**config.mk**
```make
export PLATFORM = asap7
export DESIGN_NAME = alu_result_logger
export DESIGN_NICKNAME = d
export VERILOG_FILES = /design/src/rtl/alu_result_logger.sv
export SDC_FILE = /design/constraint.sdc
export NUM_CORES = 1
export LEC_CHECK = 0
export BUFFER_PORTS_ARGS = -buffer_cell BUFx4_ASAP7_75t_R
export CELL_PAD_IN_SITES_DETAIL_PLACEMENT = 0
export CELL_PAD_IN_SITES_GLOBAL_PLACEMENT = 1
export CORE_AREA = 1.2 1.2 19 15.7
export CORNER = TC
export CTS_BUF_LIST = BUFx2_ASAP7_75t_R BUFx4_ASAP7_75t_R BUFx8_ASAP7_75t_R
export DETAILED_ROUTE_END_ITERATION = 10
export DIE_AREA = 0 0 20.2 16.9
export HOLD_SLACK_MARGIN = 5.0
export PLACE_DENSITY_LB_ADDON = 0.1
export REMOVE_ABC_BUFFERS = 1
export SLEW_MARGIN = 20
export SYNTH_ARGS = -nofsm -noshare
export SYNTH_HDL_FRONTEND = slang
export SYNTH_SLANG_ARGS = --single-unit
```
**constraint.sdc**
```tcl
# times in ps, capacitances in fF
create_clock -name clock -period 570 [get_ports clock]
set_clock_uncertainty 20 [all_clocks]
set_input_delay 57 -clock clock [delete_from_list [all_inputs] [get_ports clock]]
set_output_delay 57 -clock clock [all_outputs]
set_load 5 [all_outputs]
```
**src/rtl/alu_result_logger.sv**
```systemverilog
// Captures ALU results {s, cout, f} into a FIFO for a downstream reader.
// Optional macro ALU_LOG_TIMESTAMP_EN stores a 16-bit cycle stamp with each entry (rd_ts).
module alu_result_logger #(
  parameter int unsigned DEPTH       = 8,
  parameter bit          CHANGE_ONLY = 1'b1,
  parameter int unsigned OVF_W       = 8
) (
  input  logic                     clock,
  input  logic                     reset,
  input  logic [7:0]               f,
  input  logic                     cout,
  input  logic [1:0]               s,
  input  logic                     cap_en,
  input  logic                     clr,
  input  logic                     rd_en,
  output logic [10:0]              rd_data,
  output logic                     rd_valid,
  output logic                     empty,
  output logic                     full,
  output logic [$clog2(DEPTH):0]   count,
  output logic [OVF_W-1:0]         ovf_cnt
`ifdef ALU_LOG_TIMESTAMP_EN
  ,
  output logic [15:0]              rd_ts
`endif
);

  localparam int unsigned AW = $clog2(DEPTH);
`ifdef ALU_LOG_TIMESTAMP_EN
  localparam int unsigned EW = 27;
`else
  localparam int unsigned EW = 11;
`endif

  logic [EW-1:0] r_mem [DEPTH];
  logic [AW-1:0] r_wptr;
  logic [AW-1:0] r_rptr;
  logic [AW:0]   r_count;
  logic [10:0]   r_last;
  logic          r_last_vld;
  logic [10:0]   r_rd_data;
  logic          r_rd_valid;
  logic [OVF_W-1:0] r_ovf;

  logic [10:0]   w_sample;
  logic [EW-1:0] w_entry;
  logic          w_empty;
  logic          w_full;
  logic          w_cap_req;
  logic          w_rd_ok;
  logic          w_wr_ok;
  logic          w_drop;

`ifdef ALU_LOG_TIMESTAMP_EN
  logic [15:0] r_ts_cnt;
  logic [15:0] r_rd_ts;

  always_ff @(posedge clock or negedge reset) begin
    if (!reset) r_ts_cnt <= '0;
    else        r_ts_cnt <= r_ts_cnt + 16'd1;
  end

  assign w_entry = {r_ts_cnt, w_sample};
  assign rd_ts   = r_rd_ts;
`else
  assign w_entry = w_sample;
`endif

  assign w_sample = {s, cout, f};
  assign w_empty  = (r_count == '0);
  assign w_full   = (r_count == (AW+1)'(DEPTH));

  // A full FIFO being read this cycle frees the slot the write needs;
  // an empty FIFO has nothing to read, so the write never bypasses to rd_data.
  always_comb begin
    w_cap_req = cap_en && (!CHANGE_ONLY || !r_last_vld || (w_sample != r_last));
    w_rd_ok   = rd_en && !w_empty;
    w_wr_ok   = w_cap_req && (!w_full || w_rd_ok);
    w_drop    = w_cap_req && w_full && !w_rd_ok;
  end

  always_ff @(posedge clock) begin
    if (!clr && w_wr_ok) r_mem[r_wptr] <= w_entry;
  end

  always_ff @(posedge clock or negedge reset) begin
    if (!reset) begin
      r_wptr     <= '0;
      r_rptr     <= '0;
      r_count    <= '0;
      r_last     <= '0;
      r_last_vld <= 1'b0;
      r_rd_data  <= '0;
      r_rd_valid <= 1'b0;
      r_ovf      <= '0;
`ifdef ALU_LOG_TIMESTAMP_EN
      r_rd_ts    <= '0;
`endif
    end else if (clr) begin
      r_wptr     <= '0;
      r_rptr     <= '0;
      r_count    <= '0;
      r_last_vld <= 1'b0;
      r_rd_valid <= 1'b0;
      r_ovf      <= '0;
    end else begin
      r_rd_valid <= w_rd_ok;
      if (w_rd_ok) begin
        r_rd_data <= r_mem[r_rptr][10:0];
`ifdef ALU_LOG_TIMESTAMP_EN
        r_rd_ts   <= r_mem[r_rptr][26:11];
`endif
        r_rptr    <= r_rptr + 1'b1;
      end
      if (w_wr_ok) begin
        r_wptr     <= r_wptr + 1'b1;
        r_last     <= w_sample;
        r_last_vld <= 1'b1;
      end
      if (w_drop && (r_ovf != '1)) r_ovf <= r_ovf + 1'b1;
      case ({w_wr_ok, w_rd_ok})
        2'b10:   r_count <= r_count + 1'b1;
        2'b01:   r_count <= r_count - 1'b1;
        default: r_count <= r_count;
      endcase
    end
  end

  assign rd_data  = r_rd_data;
  assign rd_valid = r_rd_valid;
  assign empty    = w_empty;
  assign full     = w_full;
  assign count    = r_count;
  assign ovf_cnt  = r_ovf;

endmodule

```
==> impl_metrics.toml <==
[grt]
grt_max_degree = 70
busiest_layer = "M2"
track_usage_pct = 6.820
m3_usage_pct = 12.62
grtUsagem4_pct = 2.563
grt_pass1_vias = 5546
use_m2_pct = 16.74
grt_pass1_wl_um = 2901
grt.overflow.total = 0

[yosys]
avgSynthCellArea_um2 = 0.1407
ys_warn_count = 1
synthDistinctLibCells = 40
synth_top_area_share_pct = 25.62
ys_ff_latch = 130
synth_cells = 712
synth_area_leaders = "DFFHQNx1 (26%), DFFASRHQNx1 (16%), OA21x2 (9.4%), NAND2x2 (9.2%), OA211x2 (5.4%)"
synth_area_leader_cell = "DFFHQNx1"
yosysSeqAreaShare_pct = 41.51
synthesis.area_um2 = 100.2

[clock_network]
cts_hold_buf = 15
cts_tree = "built"
path_clk_slew_ps = 18
cts_buffers = 17
htree_num_levels = 4
postCtsSetupBuffers = 0
clock_path_buffers = 2
clk_latency_ps = 79
cts_sinks = 130
cts_resized = 0
root_buffer = "BUFx4"

[setup_path]
crit_start = "r_last[9]$_DFFE_PN0P_"
critPathCapture = "r_mem[6][6]$_DFFE_PP_"
critPathRequiredTime_ps = 616
reg2reg_to = "r_mem[6][6]$_DFFE_PP_"
cp_max_fo = 22
r2r_setup_slack_ps = 188
startpoint_type = "register"
arrival_ps = 428
r2r_cells = 5
end_kind = "register"
crit_type = "reg -> reg"
rr_startpoint = "r_last[9]$_DFFE_PN0P_"

[timing]
fin_crit_sh_pct = 67.10
relSlewSlack_pct = 32.68
rsz0062_at_grt = "false"
tns_ps = 0
hold_viol = 0
setup_viol = 0
fmaxAchievable_mhz = 2615
worst_slew_pin_slew_ps = 215.4
slew_violations = 0
min_period_ps = 382.5

[drt]
drc = 0
viasPerCell = 6.795
wl_um = 1879
drtIter0Drc = 131
drt_first_pass_iters = 4
wl_per_cell_um = 2.097
routed-via-count = 6088
ant_nets = 0

[final_layout]
fill_cells = 1213
final_util_pct = 43.16
nets = 794
n_antenna_cell = 0
mostFrequentLayoutCells = "OA21x2 (92), INVx1 (88), DFFHQNx1 (88)"
syn2layout_area_growth_pct = 9.214
layout_commonest_cell = "OA21x2"
drive_gt1_share_pct = 45.19

[floorplan]
die_y_um = 16.90
num_rows = 53
initial_core_util_pct = 39.52
core_um2 = 253.5
pin_count = 42
die_w_um = 20.20
dieArea_um2 = 341.4

[power_and_ir_drop]
cell_internal_pwr_uw = 625.8
power.sequential.fraction_pct = 40.3
power_density_nw_per_um2 = 8665
p_sw_share_pct = 33.97
vdd_drop_max_v = 0.002173
power_frac_comb_pct = 34.6
p_switching_uw = 322.0
clkPwrFrac_pct = 25.1
leakage_nw = 91.22

[placement]
port_buffers = 41
gp_congestion = 0.5264
dp_hpwl_um = 1182

[hold_path]
hold_path_class = "in -> reg"

[run]
cap_violations = 0

[outcome]
status = "completed"
-- cell type report --
class                      count  area (µm²)  share of cell area (%)
clock inverter                15       2.552                   2.332
clock buffer                  17       2.901                   2.652
tap                          106       3.091                   2.826
tie                           42       1.837                   1.679
sequential                   130       41.58                   38.01
multi-input combinational    437       47.88                   43.77
timing repair buffer          58       5.511                   5.038
inverter                      91       4.039                   3.692
-- stage by stage --
step / hold slack, ps / total power [mW] / cells / cell area (µm²) / worst slack (ps)
global route: 6.688 / 0.9819 / 896 / 109.4 / 177.1
finish: 11.55 / 0.9479 / 896 / 109.4 / 187.5
CTS: 7.778 / 0.9555 / 896 / 109.4 / 190.3
floorplan: 15.84 / 0.6558 / 700 / 95.34 / 20.80
global placement: 38.81 / 0.7161 / 849 / 102.8 / 165.4
detailed placement: 39.76 / 0.7180 / 849 / 102.8 / 165.1
-- cells in the mapped netlist, drive strengths merged --
cell type  instances
OR2                3
NAND2            102
OR4                9
AO31               1
OA211             46
AO21              47
DFFASRHQN         42
AND5               2
NAND3              4
AND2              30
BUF               53
AO211              1
INV               91
OAI21             18
OR3               15
DFFHQN            88
NOR2              17
AO22               2
AOI21              3
FA                 1
AO32               1
XNOR2              5
AND3              21
AND4               6
OA21              92
TIEHI              1
XOR2              11
-- cell families after synthesis --
family	count (synthesis)	share of synthesized area, %
buffers and inverters	144	10.64
other	1	0.04367
XOR/XNOR	16	2.576
AO/OA/AOI/OAI	211	22.13
adder cells (fa/ha/maj)	1	0.2038
flip-flops	130	41.51
AND/OR/NAND/NOR	209	22.90
-- sequential cells by signal, summed over array words and instances, names as in the netlist --
| name | flops |
|---|---|
| r_mem | 88 |
| r_last | 11 |
| rd_data | 11 |
| ovf_cnt | 8 |
| count | 4 |
| r_rptr | 3 |
| r_wptr | 3 |
| r_last_vld | 1 |
| rd_valid | 1 |
-- routing by layer --
layer	share of wire, %	wire length (µm)	vias up
M6	0	0	0
M3	45	853	216
M2	47	874	3410
M7	0	0	-
M1	-	-	2425
M5	1.5	28	0
M4	6.4	121	37
-- how the worst min path moves through the flow --
| stage | cells past startpoint | startpoint | slack, ps | to |
|---|---|---|---|---|
| after floorplan | 0 | reset | 16 | count[0]$_DFFE_PN0P_ |
| after global placement | 1 | r_last_vld$_DFFE_PN0P_ | 39 | r_last_vld$_DFFE_PN0P_ |
| after detailed placement | 1 | r_last_vld$_DFFE_PN0P_ | 40 | r_last_vld$_DFFE_PN0P_ |
| after CTS | 4 | clr | 8 | ovf_cnt[5]$_DFFE_PN0P_ |
| after global routing | 3 | f[6] | 7 | r_mem[6][6]$_DFFE_PP_ |
| final | 4 | clr | 12 | ovf_cnt[5]$_DFFE_PN0P_ |
-- critical path, cell delays in order (launching register included) --
cell and delay, ps:
DFFASRHQNx1 68, XOR2x2 39, AND4x2 43, AND3x2 49, OR4x2 89, OA21x2 46
-- power by group through the flow --
stage | logic (mW) | registers (mW) | clock network [mW]
floorplan | 0.253 | 0.402 | 0
global placement | 0.326 | 0.390 | 0
detailed placement | 0.327 | 0.391 | 0
CTS | 0.330 | 0.382 | 0.243
global route | 0.345 | 0.385 | 0.252
finish | 0.328 | 0.382 | 0.238
Power figures use the tool's default switching activity.
